$ cat config.mk
export PLATFORM = asap7
export DESIGN_NAME = pipe_ctrl_flat
export DESIGN_NICKNAME = d
export VERILOG_FILES = /design/src/rtl/pipe_ctrl_if.sv /design/src/rtl/pipe_ctrl.sv /design/src/flat_wrapper.sv
export SDC_FILE = /design/constraint.sdc
export NUM_CORES = 1
export LEC_CHECK = 0
export ABC_AREA = 1
export CAP_MARGIN = 20
export CORE_MARGIN = 2
export CORE_UTILIZATION = 35
export CORNER = BC
export DETAILED_ROUTE_END_ITERATION = 8
export DONT_BUFFER_PORTS = 1
export PLACE_DENSITY = 0.64
export SLEW_MARGIN = 25
export SYNTH_ARGS = -nofsm -noshare
export SYNTH_HDL_FRONTEND = slang
export SYNTH_SLANG_ARGS = --single-unit
$ cat constraint.sdc
# times in ps, capacitances in fF
create_clock -name clk -period 250 [get_ports clk]
set_input_delay 37.5 -clock clk [delete_from_list [all_inputs] [get_ports clk]]
set_output_delay 37.5 -clock clk [all_outputs]
set_load 1 [all_outputs]
$ cat src/rtl/pipe_ctrl_if.sv
// pipe_ctrl_if: handshake bundle between the pipeline sequencer and the datapath.
interface pipe_ctrl_if #(
    parameter int STAGES = 5,
    parameter int NREGS  = 8,
    parameter int CNT_W  = 16
);
    localparam int RW = $clog2(NREGS);
    logic              if_resp, mem_stall, br_taken;
    logic              id_we, id_is_load, id_src_a_en, id_src_b_en;
    logic [RW-1:0]     id_dest, id_src_a, id_src_b;
    logic              load_pc, pc_sel, hazard_stall, retire_we;
    logic [RW-1:0]     retire_dest;
    logic [STAGES-2:0] pipe_load, pipe_valid;
    logic [CNT_W-1:0]  stall_count, flush_count;
    modport master (
        output if_resp, mem_stall, br_taken, id_we, id_is_load, id_src_a_en, id_src_b_en,
        output id_dest, id_src_a, id_src_b,
        input  load_pc, pc_sel, hazard_stall, retire_we, retire_dest,
        input  pipe_load, pipe_valid, stall_count, flush_count
    );
    modport slave (
        input  if_resp, mem_stall, br_taken, id_we, id_is_load, id_src_a_en, id_src_b_en,
        input  id_dest, id_src_a, id_src_b,
        output load_pc, pc_sel, hazard_stall, retire_we, retire_dest,
        output pipe_load, pipe_valid, stall_count, flush_count
    );
endinterface

$ cat src/rtl/pipe_ctrl.sv
// pipe_ctrl: pipe-register valid/load sequencing, branch flush, register interlock and perf counters.
module pipe_ctrl #(
    parameter int STAGES    = 5,
    parameter int MEM_STAGE = 3,
    parameter int BR_STAGE  = 3,
    parameter int FORWARD   = 0,
    parameter int RF_BYPASS = 0,
    parameter int NREGS     = 8,
    parameter int CNT_W     = 16
) (
    input logic        clk,
    input logic        reset,
    pipe_ctrl_if.slave pif
);
    localparam int RW   = $clog2(NREGS);
    localparam int L    = STAGES - 1;
    localparam int LAST = RF_BYPASS != 0 ? STAGES - 2 : STAGES - 1;
    logic [L:1]         valid_q, valid_d, hold_w, bub_w;
    logic [L:2]         we_q, we_d, we_sh;
    logic [L:2][RW-1:0] dest_q, dest_d, dest_sh;
    logic               load2_q, load2_d, squash_q, squash_d;
    logic [CNT_W-1:0]   stall_q, stall_d, flush_q, flush_d;
    logic               br_acc, hit, haz, fe, take;
    always_comb begin
        br_acc = pif.br_taken && valid_q[BR_STAGE] && !(pif.mem_stall && MEM_STAGE >= BR_STAGE);
        hit = 1'b0;
        for (int r = 2; r <= L; r++)
            if (r <= LAST && (FORWARD == 0 || r == 2))
                hit = hit || (valid_q[r] && we_q[r] && (FORWARD == 0 || load2_q) &&
                    ((pif.id_src_a_en && pif.id_src_a == dest_q[r]) ||
                     (pif.id_src_b_en && pif.id_src_b == dest_q[r])));
        haz = valid_q[1] && !br_acc && !pif.mem_stall && hit;
        fe = !pif.mem_stall && !br_acc && !haz;
        take = fe && pif.if_resp && !squash_q;
        // a taken branch squashes every younger register, overriding any memory hold
        for (int r = 1; r <= L; r++) begin
            hold_w[r] = !br_acc && ((pif.mem_stall && r <= MEM_STAGE) || (haz && r == 1));
            bub_w[r] = (br_acc && r <= BR_STAGE) || (pif.mem_stall && r == MEM_STAGE + 1) || (haz && r == 2);
        end
        valid_d = reset ? '0 : (valid_q & hold_w) | ({valid_q[L-1:1], take} & ~hold_w & ~bub_w);
        we_sh = {we_q[L-1:2], pif.id_we};
        we_d = (we_q & hold_w[L:2]) | (we_sh & ~hold_w[L:2]);
        dest_sh = {dest_q[L-1:2], pif.id_dest};
        dest_d = dest_q;
        for (int r = 2; r <= L; r++)
            dest_d[r] = hold_w[r] ? dest_q[r] : dest_sh[r];
        load2_d = hold_w[2] ? load2_q : pif.id_is_load;
        squash_d = br_acc ? !pif.if_resp : squash_q && !(fe && pif.if_resp);
        stall_d = ((pif.mem_stall || haz) && !(&stall_q)) ? stall_q + CNT_W'(1) : stall_q;
        flush_d = (br_acc && !(&flush_q)) ? flush_q + CNT_W'(1) : flush_q;
    end
    always_ff @(posedge clk) begin
        if (reset) begin
            valid_q  <= '0;
            we_q     <= '0;
            dest_q   <= '0;
            load2_q  <= 1'b0;
            squash_q <= 1'b0;
            stall_q  <= '0;
            flush_q  <= '0;
        end else begin
            valid_q  <= valid_d;
            we_q     <= we_d;
            dest_q   <= dest_d;
            load2_q  <= load2_d;
            squash_q <= squash_d;
            stall_q  <= stall_d;
            flush_q  <= flush_d;
        end
    end
    assign pif.load_pc      = !reset && (br_acc || take);
    assign pif.pc_sel       = br_acc;
    assign pif.pipe_load    = reset ? '1 : ~hold_w;
    assign pif.pipe_valid   = valid_q;
    assign pif.hazard_stall = haz;
    assign pif.retire_we    = valid_q[L] & we_q[L];
    assign pif.retire_dest  = dest_q[L];
    assign pif.stall_count  = stall_q;
    assign pif.flush_count  = flush_q;
endmodule

$ cat src/flat_wrapper.sv
// flat-port wrapper written by rule: the top's interface ports become plain ports
module pipe_ctrl_flat 
#(
    parameter int STAGES    = 5,
    parameter int MEM_STAGE = 3,
    parameter int BR_STAGE  = 3,
    parameter int FORWARD   = 0,
    parameter int RF_BYPASS = 0,
    parameter int NREGS     = 8,
    parameter int CNT_W     = 16
)
  (clk, reset, pif_if_resp, pif_mem_stall, pif_br_taken, pif_id_we, pif_id_is_load, pif_id_src_a_en, pif_id_src_b_en, pif_id_dest, pif_id_src_a, pif_id_src_b, pif_load_pc, pif_pc_sel, pif_hazard_stall, pif_retire_we, pif_retire_dest, pif_pipe_load, pif_pipe_valid, pif_stall_count, pif_flush_count);
  pipe_ctrl_if #(.STAGES(STAGES), .NREGS(NREGS), .CNT_W(CNT_W)) pif_i ();
  input logic clk;
  input logic reset;
  input wire logic [$bits(pif_i.if_resp)-1:0] pif_if_resp;
  input wire logic [$bits(pif_i.mem_stall)-1:0] pif_mem_stall;
  input wire logic [$bits(pif_i.br_taken)-1:0] pif_br_taken;
  input wire logic [$bits(pif_i.id_we)-1:0] pif_id_we;
  input wire logic [$bits(pif_i.id_is_load)-1:0] pif_id_is_load;
  input wire logic [$bits(pif_i.id_src_a_en)-1:0] pif_id_src_a_en;
  input wire logic [$bits(pif_i.id_src_b_en)-1:0] pif_id_src_b_en;
  input wire logic [$bits(pif_i.id_dest)-1:0] pif_id_dest;
  input wire logic [$bits(pif_i.id_src_a)-1:0] pif_id_src_a;
  input wire logic [$bits(pif_i.id_src_b)-1:0] pif_id_src_b;
  output wire logic [$bits(pif_i.load_pc)-1:0] pif_load_pc;
  output wire logic [$bits(pif_i.pc_sel)-1:0] pif_pc_sel;
  output wire logic [$bits(pif_i.hazard_stall)-1:0] pif_hazard_stall;
  output wire logic [$bits(pif_i.retire_we)-1:0] pif_retire_we;
  output wire logic [$bits(pif_i.retire_dest)-1:0] pif_retire_dest;
  output wire logic [$bits(pif_i.pipe_load)-1:0] pif_pipe_load;
  output wire logic [$bits(pif_i.pipe_valid)-1:0] pif_pipe_valid;
  output wire logic [$bits(pif_i.stall_count)-1:0] pif_stall_count;
  output wire logic [$bits(pif_i.flush_count)-1:0] pif_flush_count;
  assign pif_i.if_resp = pif_if_resp;
  assign pif_i.mem_stall = pif_mem_stall;
  assign pif_i.br_taken = pif_br_taken;
  assign pif_i.id_we = pif_id_we;
  assign pif_i.id_is_load = pif_id_is_load;
  assign pif_i.id_src_a_en = pif_id_src_a_en;
  assign pif_i.id_src_b_en = pif_id_src_b_en;
  assign pif_i.id_dest = pif_id_dest;
  assign pif_i.id_src_a = pif_id_src_a;
  assign pif_i.id_src_b = pif_id_src_b;
  assign pif_load_pc = pif_i.load_pc;
  assign pif_pc_sel = pif_i.pc_sel;
  assign pif_hazard_stall = pif_i.hazard_stall;
  assign pif_retire_we = pif_i.retire_we;
  assign pif_retire_dest = pif_i.retire_dest;
  assign pif_pipe_load = pif_i.pipe_load;
  assign pif_pipe_valid = pif_i.pipe_valid;
  assign pif_stall_count = pif_i.stall_count;
  assign pif_flush_count = pif_i.flush_count;
  pipe_ctrl #(.STAGES(STAGES), .MEM_STAGE(MEM_STAGE), .BR_STAGE(BR_STAGE), .FORWARD(FORWARD), .RF_BYPASS(RF_BYPASS), .NREGS(NREGS), .CNT_W(CNT_W)) u_core (.clk(clk), .reset(reset), .pif(pif_i));
endmodule
==> results of run 1 <==
final timing paths:
kind	startpoint	slack, ps	to	cells past startpoint
setup reg to reg	u_core.pif.flush_count[0]	9	u_core.pif.flush_count[9]	11
setup / recovery	u_core.pif.retire_dest[1]	-5	pif_load_pc	6
hold reg to reg	u_core.pif.pipe_valid[0]	35	u_core.pif.pipe_valid[0]	1
hold / removal	reset	2	u_core.pif.pipe_valid[0]	2
flip-flops by register name, indices dropped and copies added, names as in the netlist:
register and flops:
u_core.dest_d 3, u_core.pif.pipe_valid 4, u_core.pif.flush_count 16, u_core.dest_q 3, u_core.pif.retire_dest 3, u_core.we_q 3, u_core.pif.stall_count 16, u_core.squash_q 1
per-stage QoR:
step	total power (W)	util (%)	hold WS [ps]	TNS (ps)	cell area [sq um]
final	0.000547	38.5	1.67	-8.62	50.0
after global placement	0.000377	36.5	34.4	0	47.4
after detailed placement	0.000378	36.5	34.6	0	47.4
after global routing	0.000563	38.5	0.405	-32.7	50.0
after floorplan	0.000384	-	33.3	0	46.3
after CTS	0.000549	38.0	0.311	-15.7	49.3
synthesized netlist by cell type (all sizes together):
library cell   n  share of area (%)
AO22           1               0.28
AND4           3               0.69
NAND2         47                9.3
OR2            1               0.38
AND2           9                1.9
AO32           4                1.0
OA211          3               0.76
AND3           3               0.57
OR4            5                1.1
DFFHQN        49                 31
XNOR2         12                4.2
INV           58                5.9
NOR3           5                2.0
XOR2          26                9.0
OAI21         25                6.3
AO21           8                1.5
NOR2          32                6.7
BUF           21                5.8
NAND3          6                2.4
AOI21         33                8.3
TIEHI          1              0.094
OAI22          1               0.31
OA21           4               0.88
cell usage in the layout, fill, tap and decap left out, types with 2 or more instances in the layout:
cell type,synthesis,layout
AOI21x1,33,33
OA211x2,3,3
XOR2x2,26,26
NAND3x2,1,2
DFFHQNx2,0,3
BUFx6f,4,4
INVx1,52,51
AO21x2,0,2
XNOR2x2,12,12
AND3x1,3,3
NOR2x1,27,27
BUFx2,11,9
INVx2,5,5
AO21x1,8,6
AO32x1,4,4
BUFx3,1,18
AND4x1,2,2
OAI21x1,25,25
AND2x2,8,8
NOR3x1,4,4
NAND2x2,3,3
OA21x2,4,4
NAND3x1,5,4
OR4x1,4,4
NAND2x1,44,44
DFFHQNx1,49,46
NOR2x2,5,5
BUFx4,0,5
area by class of cell:
type                            count  area share [%]
Tie cell                            1          0.0874
Inverter                           58            5.48
Sequential cell                    49            28.7
Clock buffer                        6            1.49
Timing Repair Buffer               32            5.86
Multi-Input combinational cell    228            53.5
Tap cell                           84            4.90
power by group through the flow:
stage	registers (W)	logic (W)	clock network [W]
after CTS	0.000309	0.0000671	0.000174
after floorplan	0.000319	0.0000650	0
after global placement	0.000320	0.0000565	0
after detailed placement	0.000321	0.0000571	0
after global routing	0.000309	0.0000713	0.000182
final	0.000309	0.0000681	0.000171
cells by family (layout without fill, tap and decap cells):
| kind of cell | Yosys count | after routing | synth area share (%) |
|---|---|---|---|
| AND/OR/NAND/NOR | 111 | 111 | 25.0 |
| AO/OA/AOI/OAI | 79 | 79 | 19.4 |
| buffers and inverters | 79 | 96 | 11.6 |
| flip-flops | 49 | 49 | 30.8 |
| XOR/XNOR | 38 | 38 | 13.2 |
| other | 1 | 1 | 0.0944 |
worst max-delay path, delay by kind of cell (launching register included):
kind | cells | cell delay, ps
xor gates and xnor gates | 1 | 27
and+or+nand+nor | 2 | 36
DFF | 1 | 47
AOI/OAI and AO/OA | 3 | 61
per-layer routing:
layer	track usage, %	part of all wire [%]	up-vias
M1	-	-	1142
M2	9.00	35	1474
M3	8.49	46	133
M4	3.35	13	40
M5	1.92	5.7	0
M6	0	0	0
M7	0	0	-
what timing repair did:
| action | 4_1_cts | 5_1_grt |
|---|---|---|
| pin swaps | 7 | 1 |
| setup buffers | 7 | 3 |
| endpoints found under the hold margin | 30 | 2 |
| gates resized for setup | 6 | 5 |
| hold buffers | 6 | 3 |
| endpoints found under the setup margin | 3 | 20 |
==> metrics, run 1 <==
Buffers on Ports=0; routed len/inst=between 1.5 and 2 um; Via Count=2789; Worst setup SP type=flip-flop; #FFs+latches synth=49; Worst-path clk slew=19 ps; CP max stage cell=DFFHQNx1; First DRT Iteration DRCs=44; Core ar.=between 100 and 150 sq um; Cells after DPL=433; Seq/Total Area, Yosys=between 30% and 40%; Worst Tran Pin Value=about 120 ps; Final Hold Fails=0; GRT overflow=0; global-route wire length before repair=about 1400 um; M3 wire length=418 um; gp weighted congestion=0.520; CTS H-tree depth=2; n_diodes=0; Req. time, crit path=about 210 ps; type of the worst min-delay path=input port to flip-flop; CTS tree=built; M4 wire length=118 um; Mapped Cells=357; Die Y=15.5 um; Worst setup EP type=output port; failing checks=setup timing; pin count of the biggest net entering global routing=25; critical path arrival=about 220 ps; Remaining DRCs=0; drt via density=6.09; critical path peak fanout=4; Yosys warning total=1; Max Cap Viol=0; M2 WL=323 um; Area Growth Syn to Fin=7.96%; antenna viol nets, final=0; Flop pwr share=between 50% and 60%; setup ws final=-4.86 ps; share of cells above drive strength 1=between 30% and 40%; combinational share of power=12.4%; die width=between 15 and 20 um; max incr delay on CP=about 47 ps; final wirelength=912 um; clock network power share=31.2%; Peak VDD IR=3.09 mV; Synthesized Nets=~380; drt pass-1 iters=2; status=finished, violations left; Final Non-Filler Cells=roughly 460; sw power=0.000135 W; power per cell area=10900 nW/um^2; DIE AREA=~240 sq um; Post-Syn Area=46.3 sq um; Worst-Skew Late Latency=between 40 and 50 ps; vias in the first global route=2601; Final HPWL DP=just over 700 um; fin crit period=255 ps; Worst Skew=between 2 and 3 ps; Multi-input gate area=26.8 sq um; Leak=31.7 nW; Place WS=between 5 and 6 ps; Total GRT Usage=about 4.6%; Final setup viols=2; TritonCTS Buffers=5; CTS root buf=BUFx4; I/O Pins=65; CTS sink count=between 40 and 50; Reg area=14.3 sq um; slew margin rel.=63.2%; sw frac=roughly 25%; placement row count=42; Tcrit/Tclk final=102%; Syn Area/Cell=0.130 sq um; Synth cell types=38; Final Net Count=just under 400; Max Fclk=about 4000 MHz; RSZ-0062 raised after global routing=true; number of fill cells in the layout=between 600 and 700; clk buf depth=2; Cell Int Power=between 0.0004 and 0.0005 W; worst-path cell chain=XNOR2x2 -> OR4x1 -> AO21x2 -> NAND2x1 -> OAI21x1 -> AO32x1; Starting Density=a little over a third; max-slew violations=0; Worst Setup Path Type=flip-flop to output port
No activity file was read; power rests on OpenSTA's default activity.
==> run 2: changes to the inputs <==
--- a/config.mk
+++ b/config.mk
@@ -10,6 +10,7 @@
 export CORE_MARGIN = 2
 export CORE_UTILIZATION = 35
 export CORNER = BC
+export CTS_BUF_LIST = BUFx16f_ASAP7_75t_R
 export DETAILED_ROUTE_END_ITERATION = 8
 export DONT_BUFFER_PORTS = 1
 export PLACE_DENSITY = 0.64
==> constraint.sdc (replaced) <==
# times in ps, capacitances in fF
create_clock -name clk -period 250 [get_ports clk]
set_input_delay 50 -clock clk [delete_from_list [all_inputs] [get_ports clk]]
set_output_delay 50 -clock clk [all_outputs]
set_load 1 [all_outputs]
==> metrics, run 2 (synthesis gave the netlist of run 1 again) <==
share of cells above drive strength 1=32.0% (+0.44 points); hold-critical path depth=1 (-1); Worst-path clk slew=9 ps (-10 ps); drt via density=6.07 (-0.39%); CTS tree=built; Max Fclk=3990 MHz (+1.7%); Worst Setup Path Type=flip-flop to output port; GRT overflow=0 (unchanged); Worst setup SP type=flip-flop; Starting Density=35.7% (unchanged); Worst setup EP type=output port; R2R Path Start=u_core.pif.flush_count[1]; min-delay src=reset; Final Net Count=389 (-1.0%); Die Y=15.5 um (unchanged); Total GRT Usage=4.58% (-0.040 points); Final setup viols=1 (-1); CTS H-tree depth=2 (unchanged); die width=15.5 um (unchanged); TritonCTS Buffers=5 (unchanged); Via Count=2766 (-0.82%); Remaining DRCs=0 (unchanged); clk buf depth=2 (unchanged); Area Growth Syn to Fin=9.63%; n_diodes=0 (unchanged); First DRT Iteration DRCs=15 (-66%); placement row count=42 (unchanged); global-route wire length before repair=1390 um (+0.87%); reg2reg path depth=11 (unchanged); Req. time, crit path=200 ps (-12 ps); Peak VDD IR=5.24 mV (+70%); slew margin rel.=82.2% (+19 points); Tcrit/Tclk final=100% (-1.7 points); gp weighted congestion=0.523 (+0.62%); RSZ-0062 raised after global routing=true; max-slew violations=0 (unchanged); Worst Skew=2.92 ps (+0.0771 ps); commonest non-fill, non-tap cells in the layout=INVx1 (52), NAND2x1 (44), DFFHQNx1 (42), AOI21x1 (33), NOR2x1 (27); Final Hold Fails=0 (unchanged); antenna viol nets, final=0 (unchanged); Power, Total=0.000683 W (+25%); drt pass-1 iters=2 (unchanged); routed len/inst=1.97 um (-1.2%); Worst Setup SP=u_core.pif.retire_dest[1]; failing checks=setup timing; critical path peak fanout=4 (unchanged); Max Cap Viol=0 (unchanged); type of the worst min-delay path=input port to flip-flop; I/O Pins=65 (unchanged); Final HPWL DP=703 um (-0.40%); DIE AREA=240 sq um (unchanged); most common cell after layout, fill and taps aside=INVx1; Setup TNS=-0.677 ps (+7.94 ps); Worst Tran Pin Value=57.0 ps (-60.7 ps); fin crit period=251 ps (-4.19 ps); pin count of the biggest net entering global routing=33 (+32%); final wirelength=897 um (-1.6%); Leak=32.9 nW (+3.8%); vias in the first global route=2684 (+3.2%); Core ar.=130 sq um (unchanged); number of fill cells in the layout=626 (-3.2%); CTS sink count=49 (unchanged); status=finished, violations left; power per cell area=13400 nW/um^2 (+23%); critical path arrival=201 ps (-17 ps); setup ws final=-0.677 ps (+4.19 ps); CTS root buf=BUFx16f; Buffers on Ports=0 (unchanged); Worst-Skew Late Latency=34 ps (-10 ps)
## run 2: cell types whose count changed in the layout (fill, tap and decap cells not counted), moves of 2 or more
cell      delta
BUFx3        +7
BUFx16f      +5
DFFHQNx1     -4
BUFx4        -5
INVx2        +2
BUFx2        -9
DFFHQNx2     +4
## run 2: final cells by class
| type | instances | area (sq um) | area share, % |
|---|---|---|---|
| Clock buffer | 5 | 1.60 | 3.16 |
| Inverter | 58 | 2.73 | 5.37 |
| Sequential cell | 49 | 14.4 | 28.3 |
| Tie cell | 1 | 0.0437 | 0.0861 |
| Tap cell | 84 | 2.45 | 4.82 |
| Clock inverter | 3 | 0.175 | 0.344 |
| Multi-Input combinational cell | 228 | 26.8 | 52.7 |
| Timing Repair Buffer | 28 | 2.62 | 5.17 |
## run 2: path summary, 6_finish.rpt
| kind | endpoint | slack, ps |
|---|---|---|
| hold / removal | u_core.pif.stall_count[1] | 13 |
| setup / recovery | pif_load_pc | -0.7 |
| setup reg to reg | u_core.pif.flush_count[0] | 10 |
| hold reg to reg | u_core.pif.pipe_valid[0] | 35 |
## run 2: stage by stage
stage | utilization, % | hold WS (ps) | cell area (sq um) | worst slack (ps) | std cells
CTS | 38.6 | 11.5 | 50.1 | -2.66 | 451
detailed placement | 36.5 | 34.5 | 47.4 | 3.32 | 433
finish | 39.1 | 13.4 | 50.8 | -0.677 | 456
global placement | 36.5 | 34.4 | 47.4 | 5.48 | 433
global route | 39.1 | 10.9 | 50.8 | -6.32 | 456
floorplan | - | 33.3 | 46.3 | 2.64 | 357
## run 2: what timing repair did
item,4_1_cts,5_1_grt
gates cloned,0,0
resized for setup,6,7
pin swaps,6,5
endpoints found under the setup margin,3,20
setup buffers,10,5
hold buffers,0,0
## run 2: per-layer routing
| layer | GRT usage, % | part of all wire, % | vias to the layer above | routed length (um) |
|---|---|---|---|---|
| M1 | - | - | 1136 | - |
| M2 | 8.46 | 35 | 1456 | 315 |
| M5 | 1.91 | 6.0 | 0 | 54 |
| M7 | 0 | 0 | - | 0 |
| M6 | 0 | 0 | 0 | 0 |
| M3 | 8.65 | 46 | 131 | 410 |
| M4 | 3.53 | 13 | 43 | 116 |
## run 2: critical path, stage by stage, from the launching register on
cell      delay, ps
DFFHQNx1         45
XNOR2x2          27
OR4x1            26
AO21x2           19
NAND2x1           9
OAI21x1          13
AO32x1           26
## run 2: where the power goes
part,switching (W),internal [W]
combinational,0.0000266,0.0000358
clock,0.000122,0.000186
sequential,0.00000762,0.000305
==> run 3: changes to the inputs <==
--- a/config.mk
+++ b/config.mk
@@ -14,6 +14,7 @@
 export DETAILED_ROUTE_END_ITERATION = 8
 export DONT_BUFFER_PORTS = 1
 export PLACE_DENSITY = 0.64
+export SKIP_LAST_GASP = 1
 export SLEW_MARGIN = 25
 export SYNTH_ARGS = -nofsm -noshare
 export SYNTH_HDL_FRONTEND = slang
==> metrics, run 3 (synthesis gave the netlist of run 1 again) <==
status=finished, violations left; failing checks=setup timing; type of the worst min-delay path=input port to flip-flop; Final Hold Fails=0 (unchanged); DIE AREA=240 sq um (unchanged); Tcrit/Tclk final=100% (about the same); pin count of the biggest net entering global routing=33 (unchanged); Final setup viols=1 (unchanged); critical path arrival=201 ps (about the same); Buffers on Ports=0 (unchanged); fin crit period=251 ps (-0.108 ps); slew margin rel.=82.2% (about the same); gp weighted congestion=0.523 (unchanged); vias in the first global route=2684 (unchanged); GRT M4 Usage=3.53% (unchanged); Cells after DPL=433 (unchanged); clk buf depth=2 (unchanged); Worst Setup Path Type=flip-flop to output port; Worst Skew=2.93 ps (+0.0108 ps); First DRT Iteration DRCs=12 (-3); global-route wire length before repair=1390 um (unchanged); RSZ-0062 raised after global routing=true; final wirelength=898 um (+0.11%); Max Fclk=3990 MHz (about the same); routed len/inst=1.97 um (+0.11%); die width=15.5 um (unchanged); Remaining DRCs=0 (unchanged); placement row count=42 (unchanged); TritonCTS Buffers=5 (unchanged); critical path peak fanout=4 (unchanged); Worst-path clk slew=9 ps (about the same); CTS H-tree depth=2 (unchanged); most common cell after layout, fill and taps aside=INVx1; GRT overflow=0 (unchanged); Max Cap Viol=0 (unchanged); Final Non-Filler Cells=456 (unchanged); Final Net Count=389 (unchanged); Die Y=15.5 um (unchanged); Worst-Skew Late Latency=34 ps (about the same); Total GRT Usage=4.58% (unchanged); Worst setup EP type=output port; Placed Area=47.4 sq um (unchanged); drt pass-1 iters=2 (unchanged); Area Growth Syn to Fin=9.63% (unchanged); share of cells above drive strength 1=32.0% (unchanged); antenna viol nets, final=0 (unchanged); CTS root buf=BUFx16f; routing usage on M3=8.65% (unchanged); Setup TNS=-0.569 ps (+0.108 ps); GR peak layer=M3; CTS sink count=49 (unchanged); M2 GRT Util=8.46% (unchanged); drt via density=6.04 (-0.43%); Via Count=2754 (-0.43%); Worst Tran Pin Value=57.0 ps (+0.0199 ps); design area=50.8 sq um (unchanged); Final HPWL DP=703 um (unchanged); Core ar.=130 sq um (unchanged); Worst setup SP type=flip-flop; R2R Setup Slk=10 ps (about the same); n_diodes=0 (unchanged); commonest non-fill, non-tap cells in the layout=INVx1 (52), NAND2x1 (44), DFFHQNx1 (42), AOI21x1 (33), NOR2x1 (27); M3 wire length=410 um (unchanged); M4 wire length=116 um (unchanged); Peak VDD IR=5.25 mV (about the same); Starting Density=35.7% (unchanged); Req. time, crit path=200 ps (about the same); CTS tree=built; max-slew violations=0 (unchanged); Leak=32.9 nW (about the same); M2 WL=317 um (+0.63%); power per cell area=13400 nW/um^2 (about the same); setup ws final=-0.569 ps (+0.108 ps); I/O Pins=65 (unchanged)
==> run 3: critical path, cell delays in order (launching register included) <==
cell and delay (ps):
DFFHQNx1 45, XNOR2x2 27, OR4x1 26, AO21x2 19, NAND2x1 9, OAI21x1 13, AO32x1 26
==> run 3: report_power, final <==
| part | leakage, nW | internal, W | switching [W] |
|---|---|---|---|
| sequential | 8.33 | 0.000305 | 0.00000762 |
| combinational | 22.9 | 0.0000358 | 0.0000266 |
| clock | 1.73 | 0.000186 | 0.000122 |
==> run 3: timing repair <==
item,4_1_cts,5_1_grt
gates resized for setup,6,7
endpoints found under the setup margin,3,20
pin swaps,6,4
setup buffers,10,5
hold buffers,0,0
==> run 3: path summary, 6_finish.rpt <==
kind                                                 from                        end  cells after the start
worst max-delay path            u_core.pif.retire_dest[1]                pif_load_pc                      6
worst min-delay path                                reset  u_core.pif.stall_count[1]                      1
worst max register to register  u_core.pif.flush_count[1]  u_core.pif.flush_count[0]                     11
worst min register to register   u_core.pif.pipe_valid[0]   u_core.pif.pipe_valid[0]                      1
==> run 3: through the flow <==
stage               util [%]  total power (W)  worst slack (ps)  hold slack [ps]
finish                  39.1         0.000683            -0.569             13.4
CTS                     38.6         0.000686             -2.66             11.5
global placement        36.5         0.000377              5.48             34.4
global route            39.1         0.000700             -6.33             10.9
floorplan                  -         0.000384              2.64             33.3
detailed placement      36.5         0.000378              3.32             34.5
==> run 3: cell type report <==
type | count | area (sq um)
tap | 84 | 2.45
multi-input combinational | 228 | 26.8
clock inverter | 3 | 0.175
clock buffer | 5 | 1.60
timing repair buffer | 28 | 2.62
inverter | 58 | 2.73
tie | 1 | 0.0437
fill | 626 | 79.0
sequential | 49 | 14.4
==> run 3: metal layers <==
layer / up-vias / share of wire [%]
M4: 43 / 13
M7: - / 0
M5: 0 / 6.0
M2: 1443 / 35
M3: 132 / 46
M6: 0 / 0
M1: 1136 / -
